--- config.mk ---
export PLATFORM = ihp-sg13g2
export DESIGN_NAME = softmax_out_serializer
export DESIGN_NICKNAME = d
export VERILOG_FILES = /design/src/rtl/softmax_pkg.sv /design/src/rtl/vec_fifo.sv /design/src/rtl/softmax_out_serializer.sv
export SDC_FILE = /design/constraint.sdc
export NUM_CORES = 1
export LEC_CHECK = 0
export ABC_AREA = 1
export BUFFER_PORTS_ARGS = -buffer_cell sg13g2_buf_1
export CORE_MARGIN = 35
export CORE_UTILIZATION = 25
export DETAILED_ROUTE_END_ITERATION = 12
export PLACE_DENSITY_LB_ADDON = 0.15
export SYNTH_ARGS = -nofsm -noshare
export SYNTH_HDL_FRONTEND = slang
export SYNTH_SLANG_ARGS = --single-unit
--- constraint.sdc ---
create_clock -name clock -period 1.15 [get_ports clock]
set_input_delay 0.23 -clock clock [delete_from_list [all_inputs] [get_ports clock]]
set_output_delay 0.23 -clock clock [all_outputs]
set_load 0.03 [all_outputs]
--- src/rtl/softmax_pkg.sv ---
// Shared softmax vector types, used by softmax, its output serializer and their benches.
package softmax_pkg;

  localparam int unsigned LANES = 16;
  localparam int unsigned WIDTH = 8;

  typedef logic [WIDTH-1:0] lane_t;
  typedef lane_t [LANES-1:0] vec_t;

endpackage

--- src/rtl/vec_fifo.sv ---
// Small vector FIFO: DEPTH whole vectors, wrapping pointers, occupancy count.
// The caller only pops when not empty and only pushes when not full or popping.
module vec_fifo
  import softmax_pkg::*;
#(
  parameter int unsigned DEPTH = 2,
  parameter type vec_t = softmax_pkg::vec_t
) (
  input  logic                         clock,
  input  logic                         reset,
  input  logic                         push,
  input  vec_t                         wr_data,
  input  logic                         pop,
  output logic                         full,
  output logic                         empty,
  output logic [$clog2(DEPTH+1)-1:0]   count,
  output vec_t                         head
);

  localparam int unsigned PTR_W = (DEPTH > 1) ? $clog2(DEPTH) : 1;
  localparam int unsigned CNT_W = $clog2(DEPTH + 1);

  vec_t             mem [DEPTH];
  logic [PTR_W-1:0] wr_ptr;
  logic [PTR_W-1:0] rd_ptr;
  logic [CNT_W-1:0] cnt;

  // Pointer advance with wrap at DEPTH-1 (DEPTH need not be a power of two).
  function automatic logic [PTR_W-1:0] ptr_inc(input logic [PTR_W-1:0] p);
    return (p == PTR_W'(DEPTH - 1)) ? '0 : p + PTR_W'(1);
  endfunction

  // Pointer and occupancy bookkeeping; push+pop leaves the count unchanged.
  always_ff @(posedge clock) begin
    if (reset) begin
      wr_ptr <= '0;
      rd_ptr <= '0;
      cnt    <= '0;
    end else begin
      if (push) wr_ptr <= ptr_inc(wr_ptr);
      if (pop)  rd_ptr <= ptr_inc(rd_ptr);
      case ({push, pop})
        2'b10:   cnt <= cnt + CNT_W'(1);
        2'b01:   cnt <= cnt - CNT_W'(1);
        default: cnt <= cnt;
      endcase
    end
  end

  // Vector storage; contents are deliberately left unreset.
  always_ff @(posedge clock) begin
    if (push) mem[wr_ptr] <= wr_data;
  end

  assign full  = (cnt == CNT_W'(DEPTH));
  assign empty = (cnt == '0);
  assign count = cnt;
  assign head  = mem[rd_ptr];

endmodule

--- src/rtl/softmax_out_serializer.sv ---
// Captures softmax result vectors into a small FIFO and streams them out as
// lane-ordered bytes with an end-of-vector marker. Softmax cannot be stalled,
// so vectors arriving to a full buffer are dropped and counted.
module softmax_out_serializer #(
  parameter int unsigned LANES = softmax_pkg::LANES,
  parameter int unsigned WIDTH = softmax_pkg::WIDTH,
  parameter int unsigned DEPTH = 2
) (
  input  logic             clock,
  input  logic             reset,
  input  logic             input_valid,
  input  logic [WIDTH-1:0] input_bits_data_in_0,
  input  logic [WIDTH-1:0] input_bits_data_in_1,
  input  logic [WIDTH-1:0] input_bits_data_in_2,
  input  logic [WIDTH-1:0] input_bits_data_in_3,
  input  logic [WIDTH-1:0] input_bits_data_in_4,
  input  logic [WIDTH-1:0] input_bits_data_in_5,
  input  logic [WIDTH-1:0] input_bits_data_in_6,
  input  logic [WIDTH-1:0] input_bits_data_in_7,
  input  logic [WIDTH-1:0] input_bits_data_in_8,
  input  logic [WIDTH-1:0] input_bits_data_in_9,
  input  logic [WIDTH-1:0] input_bits_data_in_10,
  input  logic [WIDTH-1:0] input_bits_data_in_11,
  input  logic [WIDTH-1:0] input_bits_data_in_12,
  input  logic [WIDTH-1:0] input_bits_data_in_13,
  input  logic [WIDTH-1:0] input_bits_data_in_14,
  input  logic [WIDTH-1:0] input_bits_data_in_15,
  output logic             output_valid,
  input  logic             output_ready,
  output logic [WIDTH-1:0] output_bits_data,
  output logic             output_bits_last,
  output logic             overflow,
  output logic [7:0]       drop_count
);

  import softmax_pkg::vec_t;

  localparam int unsigned LANE_W = $clog2(LANES);
  localparam int unsigned CNT_W  = $clog2(DEPTH + 1);
  localparam logic [LANE_W-1:0] LAST_LANE = LANE_W'(LANES - 1);
  localparam logic [7:0]        DROP_MAX  = 8'hFF;

  vec_t              in_vec;
  vec_t              head;
  logic [LANE_W-1:0] lane;
  logic              fifo_full;
  logic              fifo_empty;
  logic [CNT_W-1:0]  fifo_count;
  logic              xfer;
  logic              pop;
  logic              push;
  logic              drop;
  logic              unused_fifo_count;

  // Gather the individual softmax lanes into one vector.
  always_comb begin
    in_vec     = '0;
    in_vec[0]  = input_bits_data_in_0;
    in_vec[1]  = input_bits_data_in_1;
    in_vec[2]  = input_bits_data_in_2;
    in_vec[3]  = input_bits_data_in_3;
    in_vec[4]  = input_bits_data_in_4;
    in_vec[5]  = input_bits_data_in_5;
    in_vec[6]  = input_bits_data_in_6;
    in_vec[7]  = input_bits_data_in_7;
    in_vec[8]  = input_bits_data_in_8;
    in_vec[9]  = input_bits_data_in_9;
    in_vec[10] = input_bits_data_in_10;
    in_vec[11] = input_bits_data_in_11;
    in_vec[12] = input_bits_data_in_12;
    in_vec[13] = input_bits_data_in_13;
    in_vec[14] = input_bits_data_in_14;
    in_vec[15] = input_bits_data_in_15;
  end

  // Handshake decode: a pop frees a slot in the same cycle, so a push that
  // lands on the final-lane transfer of a full FIFO is accepted, not dropped.
  always_comb begin
    xfer = output_valid & output_ready;
    pop  = xfer & (lane == LAST_LANE);
    push = input_valid & (~fifo_full | pop);
    drop = input_valid & fifo_full & ~pop;
  end

  vec_fifo #(
    .DEPTH (DEPTH),
    .vec_t (vec_t)
  ) u_fifo (
    .clock   (clock),
    .reset   (reset),
    .push    (push),
    .wr_data (in_vec),
    .pop     (pop),
    .full    (fifo_full),
    .empty   (fifo_empty),
    .count   (fifo_count),
    .head    (head)
  );

  // Occupancy is only needed as empty/full here.
  assign unused_fifo_count = ^fifo_count;

  // Lane counter walks the head vector; it wraps exactly when the head is popped.
  always_ff @(posedge clock) begin
    if (reset) begin
      lane <= '0;
    end else if (xfer) begin
      lane <= (lane == LAST_LANE) ? '0 : lane + LANE_W'(1);
    end
  end

  // Drop accounting: sticky flag plus a saturating 8-bit count.
  always_ff @(posedge clock) begin
    if (reset) begin
      overflow   <= 1'b0;
      drop_count <= '0;
    end else if (drop) begin
      overflow <= 1'b1;
      if (drop_count != DROP_MAX) drop_count <= drop_count + 8'(1);
    end
  end

  // Output side: all terms come from registers; data is the head lane mux.
  assign output_valid     = ~fifo_empty;
  assign output_bits_data = WIDTH'(head[lane]);
  assign output_bits_last = output_valid & (lane == LAST_LANE);

endmodule
==> results of run 1 <==
synth_stat cells:
library cell,instances
nand2_1,405
o21ai_1,377
dfrbpq_1,274
inv_1,180
a21oi_1,92
nor2_1,57
buf_8,53
nand2b_1,42
nand3_1,34
nor3_1,27
buf_1,26
buf_2,25
nor2b_1,5
xnor2_1,5
buf_4,4
buf_16,2
mux2_1,2
nand2_2,2
nor3_2,2
a21o_1,1
and2_1,1
inv_2,1
inv_4,1
inv_8,1
nand2b_2,1
nand4_1,1
nor2_2,1
nor2b_2,1
tiehi,1
xor2_1,1
registers in the layout, summed over array words and instances (netlist names), named ones only:
name / cells
u_fifo.count: 2
overflow: 1
lane: 4
u_fifo.wr_ptr: 1
u_fifo.rd_ptr: 1
drop_count: 8
u_fifo.mem: 256
power by group:
| part | total (mW) | internal (mW) | switching, mW |
|---|---|---|---|
| registers | 17.4 | 16.3 | 1.04 |
| clock network | 9.47 | 6.32 | 3.15 |
| logic | 5.68 | 3.16 | 2.52 |
area by class of cell:
cell class | instances | area share, %
multi-input combinational | 1057 | 25.4
inverter | 183 | 2.76
timing repair buffer | 505 | 24.6
clock buffer | 50 | 6.06
tie | 274 | 5.32
sequential | 274 | 35.9
per-stage QoR:
| stage | utilization (%) | hold slack [ps] | setup TNS [ps] | cell area [sq um] |
|---|---|---|---|---|
| after CTS | 36.6 | 80.9 | -126300 | 36400 |
| after floorplan | - | 265 | -33.4 | 27200 |
| after global placement | 30.4 | 277 | -75870 | 30200 |
| after detailed placement | 30.4 | 281 | -87940 | 30300 |
| after global routing | 37.6 | 82.4 | -147590 | 37400 |
| final | 37.6 | 142 | -107910 | 37400 |
final timing paths:
| check | from | end | slack, ps | cells past startpoint |
|---|---|---|---|---|
| max | flop | output_bits_data[7] | -570 | 13 |
| min | input_bits_data_in_2[1] | u_fifo.mem[1][17] | 140 | 3 |
| max reg2reg | lane[1] | u_fifo.mem[0][114] | -450 | 15 |
| min reg2reg | u_fifo.mem[1][99] | u_fifo.mem[1][99] | 280 | 2 |
timing repair:
| action | 4_1_cts | 5_1_grt |
|---|---|---|
| setup endpoints to repair | 277 | 281 |
| hold buffers | 0 | 0 |
| setup buffers | 53 | 11 |
| pin swaps | 64 | 87 |
| gates cloned | 0 | 0 |
| gates resized for setup | 339 | 149 |
cell families after synthesis:
logic type,synth area share (%)
and+or+nand+nor,17.7
AOI/OAI and AO/OA,17.0
buffers and inverters,11.3
DFF,53.5
xor gates and xnor gates,0.347
muxes,0.145
other,0.0289
layer usage:
metal | vias to the layer above | track usage, % | wire [um] | share of wire, %
Metal3 | 89 | 9.82 | 30700 | 47
Metal1 | 6625 | - | - | -
Metal4 | 0 | 0 | 550 | 0.84
Metal2 | 5316 | 13.0 | 34100 | 52
Metal5 | - | 0 | 0 | 0
worst min-delay path, cell delays in order:
cell and delay [ps]:
buf_1 50, inv_1 40, o21ai_1 60
==> results.sh, run 1 <==
export IMPL_overflow=0
export IMPL_synth_area_sq_um=25100
export IMPL_die_w_um=387
export IMPL_fin_ws_ps=-575
export IMPL_clock_path_buffers=3
export IMPL_setup_viol=280
export IMPL_dieHeight_um=387
export IMPL_worst_ir_drop_vdd_uv=12000
export IMPL_power_density_nw_per_um2=870
export IMPL_tap_cells=0
export IMPL_violations="setup timing"
export IMPL_fin_cells=2343
export IMPL_synth_seq_cells=274
export IMPL_cellLeakagePower_nw=4160
export IMPL_cts_buffers=44
export IMPL_io_buffers=150
export IMPL_maxSlewViolCount=0
export IMPL_fillers=6364
export IMPL_io_pins=151
export IMPL_critPathBufInv=7
export IMPL_max_cap_violations=0
export IMPL_ys_top_cells_by_area="dfrbpq_1 (53%), o21ai_1 (14%), nand2_1 (12%)"
export IMPL_grt_usage_pct=5.64
export IMPL_status="finished, violations left"
export IMPL_hold_class="in2reg"
export IMPL_hold_viol_final=0
export IMPL_yosys_area_top_type="dfrbpq_1"
export IMPL_clock_fmax_ghz=0.580
export IMPL_syn_to_final_growth_pct=49.0
export IMPL_first_global_vias=12900
export IMPL_worstMarginPinSlew_ps=229
export IMPL_drc=0
export IMPL_wl_per_cell_um=27.9
export IMPL_path_cells="buf_8, buf_16, buf_16, buf_16, buf_2, nand2_2, a21oi_2, nor3_2, nand2_2, nand2_2, buf_4, a21oi_2, buf_8"
export IMPL_dp_hpwl_um=52300
export IMPL_slowest_stage="dfrbpq_2"
export IMPL_cp_end_kind="output pin"
export IMPL_crit_fanout=8
export IMPL_start_util_pct=25.3
export IMPL_finalClockSkew_ps=5.06
export IMPL_dp_cells=2264
export IMPL_worstPathRequired_ps=920
export IMPL_seq_area_sq_um=13400
export IMPL_cp_top_family="buffers and inverters"
export IMPL_worstPathArrival_ps=1490
export IMPL_pre_cts_ws_ps=-847
export IMPL_ys_seq_area_share_pct=53.5
export IMPL_vias=12000
export IMPL_crit_type="reg2out"
export IMPL_core_area_sq_um=99400
export IMPL_gp_congestion=0.503
export IMPL_num_nets_final=2471
export IMPL_die_area_sq_um=150000
export IMPL_slowest_delay_ps=210
export IMPL_vias_per_cell=5.13
export IMPL_antenna_found_initial=0
export IMPL_syn_avg_cell_area_sq_um=15.4
export IMPL_ys_types=30
export IMPL_drive_above_1_share_pct=19.5
export IMPL_fin_crit_sh_pct=150
export IMPL_totalWireLength_um=65300
export IMPL_slew_headroom_pct=90.9
export IMPL_layout_common_cells="o21ai_1 (377), nand2_1 (314), tiehi (274)"
export IMPL_syn_inst=1625
export IMPL_yosysTopAreaCellShare_pct=53.5
export IMPL_start_kind="flop"
export IMPL_p_total_mw=32.5
export IMPL_ant_nets=0
export IMPL_path_clk_slew_ps=30
export IMPL_layout_commonest_cell="o21ai_1"
export IMPL_cts_max_level=3
export IMPL_cts_tree="built"
export IMPL_drtIter0Drc=427
export IMPL_fp_row_count=83
export IMPL_fanout_violations=0
export IMPL_grt_max_degree=9
export IMPL_fin_crit_ps=1720
export IMPL_clock_latency_ps=280
export IMPL_cts_sinks=274
export IMPL_firstDrtPassIters=4
export IMPL_cts_root_buf="buf_16"
export IMPL_multi_input_comb_area_sq_um=9490
export IMPL_antenna_cells=0
export IMPL_grt_pass1_wl_um=94900
export IMPL_rsz0062_at_grt="yes"
export IMPL_ys_warn_count=1
Power figures use the tool's default switching activity.
==> inputs of run 2 (changes only) <==
--- a/config.mk
+++ b/config.mk
@@ -10,7 +10,6 @@
 export CORE_MARGIN = 35
 export CORE_UTILIZATION = 25
 export DETAILED_ROUTE_END_ITERATION = 12
-export PLACE_DENSITY_LB_ADDON = 0.15
 export SYNTH_ARGS = -nofsm -noshare
 export SYNTH_HDL_FRONTEND = slang
 export SYNTH_SLANG_ARGS = --single-unit
==> run 2 against run 1 <==
  * The run still ends with setup timing unresolved
  * Hold slack better by 6.5 ps
  * Via count is 0.90% lower
  * Combinational power is 6.0% lower
  * Critical endpoint is now output_bits_data[5]
==> results.sh, run 2 (synthesis results as in run 1) <==
export IMPL_layout_common_cells="o21ai_1 (377), nand2_1 (324), tiehi (274)"
export IMPL_totalWireLength_um=63900
export IMPL_dieHeight_um=387
export IMPL_fin_ws_ps=-568
export IMPL_slowest_stage="dfrbpq_2"
export IMPL_start_kind="flop"
export IMPL_crit_type="reg2out"
export IMPL_grt_usage_pct=5.50
export IMPL_hold_depth=3
export IMPL_p_total_mw=32.1
export IMPL_clock_latency_ps=270
export IMPL_worstPathRequired_ps=920
export IMPL_clock_fmax_ghz=0.582
export IMPL_layout_commonest_cell="o21ai_1"
export IMPL_syn_to_final_growth_pct=45.7
export IMPL_hold_buffers=0
export IMPL_fillers=6216
export IMPL_worstHoldStart="input_bits_data_in_14[1]"
export IMPL_wl_per_cell_um=27.6
export IMPL_worstPathArrival_ps=1490
export IMPL_fanout_violations=0
export IMPL_finalClockSkew_ps=4.16
export IMPL_gp_congestion=0.524
export IMPL_fin_crit_sh_pct=149
export IMPL_cts_sinks=274
export IMPL_multi_input_comb_area_sq_um=9320
export IMPL_cellLeakagePower_nw=4230
export IMPL_slew_headroom_pct=89.5
export IMPL_r2r_start="lane[0]"
export IMPL_reg2regPathDepth=13
export IMPL_die_area_sq_um=150000
export IMPL_drive_above_1_share_pct=18.3
export IMPL_grt_pass1_wl_um=93100
export IMPL_cts_max_level=3
export IMPL_firstDrtPassIters=4
export IMPL_overflow=0
export IMPL_utilization_pct=36.8
export IMPL_maxSlewViolCount=0
export IMPL_io_buffers=150
export IMPL_grt_max_degree=9
export IMPL_first_global_vias=12700
export IMPL_whs_endpoint="u_fifo.mem[1][113]"
export IMPL_reg_top3="u_fifo.mem: 256 flops, drop_count: 8 flops, lane: 4 flops"
export IMPL_crit_fanout=7
export IMPL_rr_endpoint="u_fifo.mem[1][63]"
export IMPL_rsz0062_at_grt="yes"
export IMPL_drc=0
export IMPL_seq_area_sq_um=13400
export IMPL_antenna_found_initial=3
export IMPL_num_nets_final=2438
export IMPL_worst_ir_drop_vdd_uv=26000
export IMPL_largest_reg_flops=256
export IMPL_tap_cells=0
export IMPL_status="finished, violations left"
export IMPL_io_pins=151
export IMPL_vias=11900
export IMPL_slowest_delay_ps=200
export IMPL_start_util_pct=25.3
export IMPL_drtIter0Drc=532
export IMPL_path_cells="inv_4, buf_16, buf_16, buf_8, o21ai_1, a21oi_2, nor3_2, nand2_2, nand3_1, nand2_2, buf_8"
export IMPL_fin_crit_ps=1720
export IMPL_antenna_cells=0
export IMPL_pre_cts_ws_ps=-401
export IMPL_violations="setup timing"
export IMPL_top_register="u_fifo.mem"
export IMPL_path_clk_slew_ps=20
export IMPL_worstMarginPinSlew_ps=262
export IMPL_cts_tree="built"
export IMPL_cts_buffers=44
export IMPL_setup_viol=279
export IMPL_ant_nets=0
export IMPL_fp_row_count=83
export IMPL_cp_end_kind="output pin"
export IMPL_place_area_sq_um=29900
export IMPL_r2r_setup_slack_ps=-340
export IMPL_hold_class="in2reg"
export IMPL_hold_viol_final=0
export IMPL_max_cap_violations=0
export IMPL_vias_per_cell=5.16
export IMPL_core_area_sq_um=99400
export IMPL_cts_root_buf="buf_16"
export IMPL_dp_hpwl_um=50400
export IMPL_power_density_nw_per_um2=877
export IMPL_final_cell_area_sq_um=36600
export IMPL_die_w_um=387
export IMPL_clock_path_buffers=3
## run 2: cell count changes in the layout (fill, tap and decap cells not counted), moves of 3 or more
cell,previous run,this run
buf_1,260,226
nand2_2,93,83
buf_2,48,51
a21oi_2,23,14
nor3_2,25,14
nor3_1,4,15
a21oi_1,69,78
nand2_1,314,324
buf_16,157,143
buf_8,78,83
buf_4,12,19
## run 2: worst max-delay path, delay by kind of cell (launching register included)
family                 cells  cell delay (ps)
AND/OR/NAND/NOR            4              440
flip-flops                 1              200
buffers and inverters      5              400
AO/OA/AOI/OAI              2              150
## run 2: report_power, final
group | switching (mW) | internal, mW
sequential | 1.02 | 16.3
combinational | 2.46 | 2.88
clock | 3.06 | 6.32
## run 2: timing repair
item / in CTS / in global routing
resized for setup: 367 / 62
pin swaps: 64 / 51
gates cloned: 0 / 0
setup buffers: 29 / 7
setup endpoints to repair: 279 / 280
## run 2: layer usage
metal | wire, um | GRT usage [%] | up-vias | share of wire [%]
Metal5 | 40 | 0 | - | 0.063
Metal4 | 633 | 0 | 8 | 0.99
Metal3 | 29800 | 9.49 | 129 | 47
Metal2 | 33400 | 12.8 | 5230 | 52
Metal1 | - | - | 6555 | -
## run 2: worst max path at each step
stage / startpoint / end / cells after the start
2_1_floorplan: flop / output_bits_data[1] / 10
3_3_place_gp: flop / output_bits_data[3] / 12
3_5_place_dp: flop / output_bits_data[3] / 13
4_1_cts: flop / output_bits_data[3] / 13
5_1_grt: flop / output_bits_data[5] / 11
6_report: flop / output_bits_data[5] / 11
## run 2: stage by stage
step | instances | TNS [ps] | hold slack [ps]
after floorplan | 1898 | -33.4 | 265
after global placement | 2231 | -47050 | 275
after detailed placement | 2233 | -55310 | 280
after CTS | 2308 | -62480 | 97.5
after global routing | 2310 | -99200 | 106
final | 2310 | -69660 | 148
## run 2: final cells by class
class | instances | share of cell area (%)
flip-flops and latches | 274 | 36.7
multi-input cells | 1057 | 25.5
repair buffers | 472 | 23.4
clock buffers | 50 | 6.20
tie cells | 274 | 5.44
inverters | 183 | 2.80
==> inputs of run 3 (changes only) <==
--- a/config.mk
+++ b/config.mk
@@ -6,10 +6,10 @@
 export NUM_CORES = 1
 export LEC_CHECK = 0
 export ABC_AREA = 1
-export BUFFER_PORTS_ARGS = -buffer_cell sg13g2_buf_1
 export CORE_MARGIN = 35
 export CORE_UTILIZATION = 25
 export DETAILED_ROUTE_END_ITERATION = 12
+export DONT_BUFFER_PORTS = 1
 export SYNTH_ARGS = -nofsm -noshare
 export SYNTH_HDL_FRONTEND = slang
 export SYNTH_SLANG_ARGS = --single-unit
==> constraint.sdc (replaced) <==
create_clock -name clock -period 2.1 [get_ports clock]
set_input_delay 0.21 -clock clock [delete_from_list [all_inputs] [get_ports clock]]
set_output_delay 0.21 -clock clock [all_outputs]
set_load 0.03 [all_outputs]
==> run 3 against run 2 <==
  * The flow now finishes without violations
  * Sequential power down 45%
  * Critical path type unchanged
  * Clock skew up 1.9 ps
  * Sequential share of layout area up 9.3 points
  * Combinational power down 66%
  * Clock power down 45%
  * Hold slack worse by 87 ps
  * Via count down 8.2%
  * Flip-flop and latch count unchanged
==> results.sh, run 3 (synthesis results as in run 1) <==
export IMPL_syn_to_final_growth_pct=16.2
export IMPL_maxSlewViolCount=0
export IMPL_worstPathRequired_ps=1890
export IMPL_crit_fanout=8
export IMPL_drtIter0Drc=548
export IMPL_top_register="u_fifo.mem"
export IMPL_path_clk_slew_ps=20
export IMPL_worst_ir_drop_vdd_uv=31700
export IMPL_reg_top3="u_fifo.mem: 256 flops, drop_count: 8 flops, lane: 4 flops"
export IMPL_clock_latency_ps=270
export IMPL_crit_type="reg2out"
export IMPL_hold_viol_final=0
export IMPL_ant_nets=0
export IMPL_fp_row_count=83
export IMPL_hold_class="in2reg"
export IMPL_die_area_sq_um=150000
export IMPL_core_area_sq_um=99400
export IMPL_cts_tree="built"
export IMPL_dieHeight_um=387
export IMPL_r2r_start="lane[0]"
export IMPL_fanout_violations=0
export IMPL_cts_sinks=274
export IMPL_wl_per_cell_um=29.6
export IMPL_grt_max_degree=12
export IMPL_io_buffers=0
export IMPL_rr_endpoint="u_fifo.mem[1][81]"
export IMPL_p_total_mw=16.4
export IMPL_fin_ws_ps=114
export IMPL_firstDrtPassIters=4
export IMPL_drive_above_1_share_pct=5.32
export IMPL_power_density_nw_per_um2=563
export IMPL_io_pins=151
export IMPL_start_util_pct=25.3
export IMPL_status="complete, no violations"
export IMPL_drc=0
export IMPL_postCtsSetupRepairBufs=0
export IMPL_r2r_setup_slack_ps=320
export IMPL_dp_hpwl_um=49500
export IMPL_cp_end_kind="output pin"
export IMPL_hold_depth=2
export IMPL_tap_cells=0
export IMPL_totalWireLength_um=60000
export IMPL_worstMarginPinSlew_ps=303
export IMPL_finalClockSkew_ps=6.08
export IMPL_worstHoldStart="input_bits_data_in_12[6]"
export IMPL_first_global_vias=11400
export IMPL_layout_common_cells="nand2_1 (402), o21ai_1 (377), tiehi (274)"
export IMPL_worstPathArrival_ps=1780
export IMPL_die_w_um=387
export IMPL_grt_pass1_wl_um=86300
export IMPL_antenna_cells=0
export IMPL_setup_viol=0
export IMPL_start_kind="flop"
export IMPL_grt_usage_pct=5.17
export IMPL_slew_headroom_pct=87.9
export IMPL_cellLeakagePower_nw=4520
export IMPL_gp_congestion=0.519
export IMPL_cts_max_level=3
export IMPL_cts_buffers=44
export IMPL_reg2regPathDepth=9
export IMPL_fillers=6739
export IMPL_layout_commonest_cell="nand2_1"
export IMPL_vias_per_cell=5.39
export IMPL_fin_crit_ps=1990
export IMPL_clock_path_buffers=3
export IMPL_cts_root_buf="buf_16"
export IMPL_fin_crit_sh_pct=94.6
export IMPL_overflow=0
export IMPL_largest_reg_flops=256
export IMPL_pre_cts_ws_ps=221
export IMPL_vias=10900
export IMPL_num_nets_final=2157
export IMPL_antenna_found_initial=0
export IMPL_clock_fmax_ghz=0.503
export IMPL_whs_endpoint="u_fifo.mem[1][102]"
export IMPL_max_cap_violations=0
## run 3: per-stage QoR
| step | utilization [%] | cells | setup TNS (ps) | hold slack, ps | instance area [sq um] |
|---|---|---|---|---|---|
| global placement | 27.0 | 1977 | 0 | 271 | 26800 |
| global route | 29.3 | 2029 | -12.4 | 19.1 | 29200 |
| finish | 29.3 | 2029 | 0 | 61.6 | 29200 |
| detailed placement | 27.0 | 1977 | 0 | 275 | 26800 |
| floorplan | - | 1898 | 0 | 265 | 27100 |
| CTS | 29.3 | 2028 | 0 | 19.7 | 29100 |
## run 3: repair_timing
| action | in CTS | in global routing |
|---|---|---|
| setup endpoints to repair | 6 | 8 |
| gates resized for setup | 8 | 17 |
| hold endpoints to repair | 11 | 0 |
| pin swaps | 1 | 1 |
| hold buffers | 1 | 0 |
## run 3: worst max path at each step
stage | endpoint | from
after floorplan | output_bits_data[0] | lane[0]
after global placement | output_bits_data[7] | lane[0]
after detailed placement | output_bits_data[3] | lane[0]
after CTS | output_bits_data[3] | flop
after global routing | output_bits_data[1] | flop
final | output_bits_data[1] | flop
## run 3: metal layers
layer | GRT usage (%) | part of all wire (%) | vias up | wire length, um
Metal1 | - | - | 5970 | -
Metal2 | 11.7 | 50 | 4848 | 30200
Metal3 | 9.21 | 49 | 121 | 29200
Metal4 | 0 | 1.1 | 2 | 670
Metal5 | 0 | 0.013 | - | 8
## run 3: cell type report
class	instances	area [sq um]	share of cell area, %
inverter	183	1030	3.52
sequential	274	13400	46.0
tie	274	1990	6.82
clock buffer	50	2270	7.78
multi-input combinational	1057	8860	30.4
timing repair buffer	191	1600	5.48
## run 3: critical path, stage by stage, from the launching register on
cell and delay, ps:
dfrbpq_2 230, buf_1 190, buf_1 190, nand2b_1 90, nand3_1 50, o21ai_1 90
nand2_1 60, nand3_1 220, nand2_1 90, nand2_1 140, buf_4 140
## run 3: power by group
group	internal (mW)	switching [mW]	total, mW
Clock	3.46	1.67	5.13
Combinational	0.720	1.10	1.82
Sequential	8.95	0.540	9.49
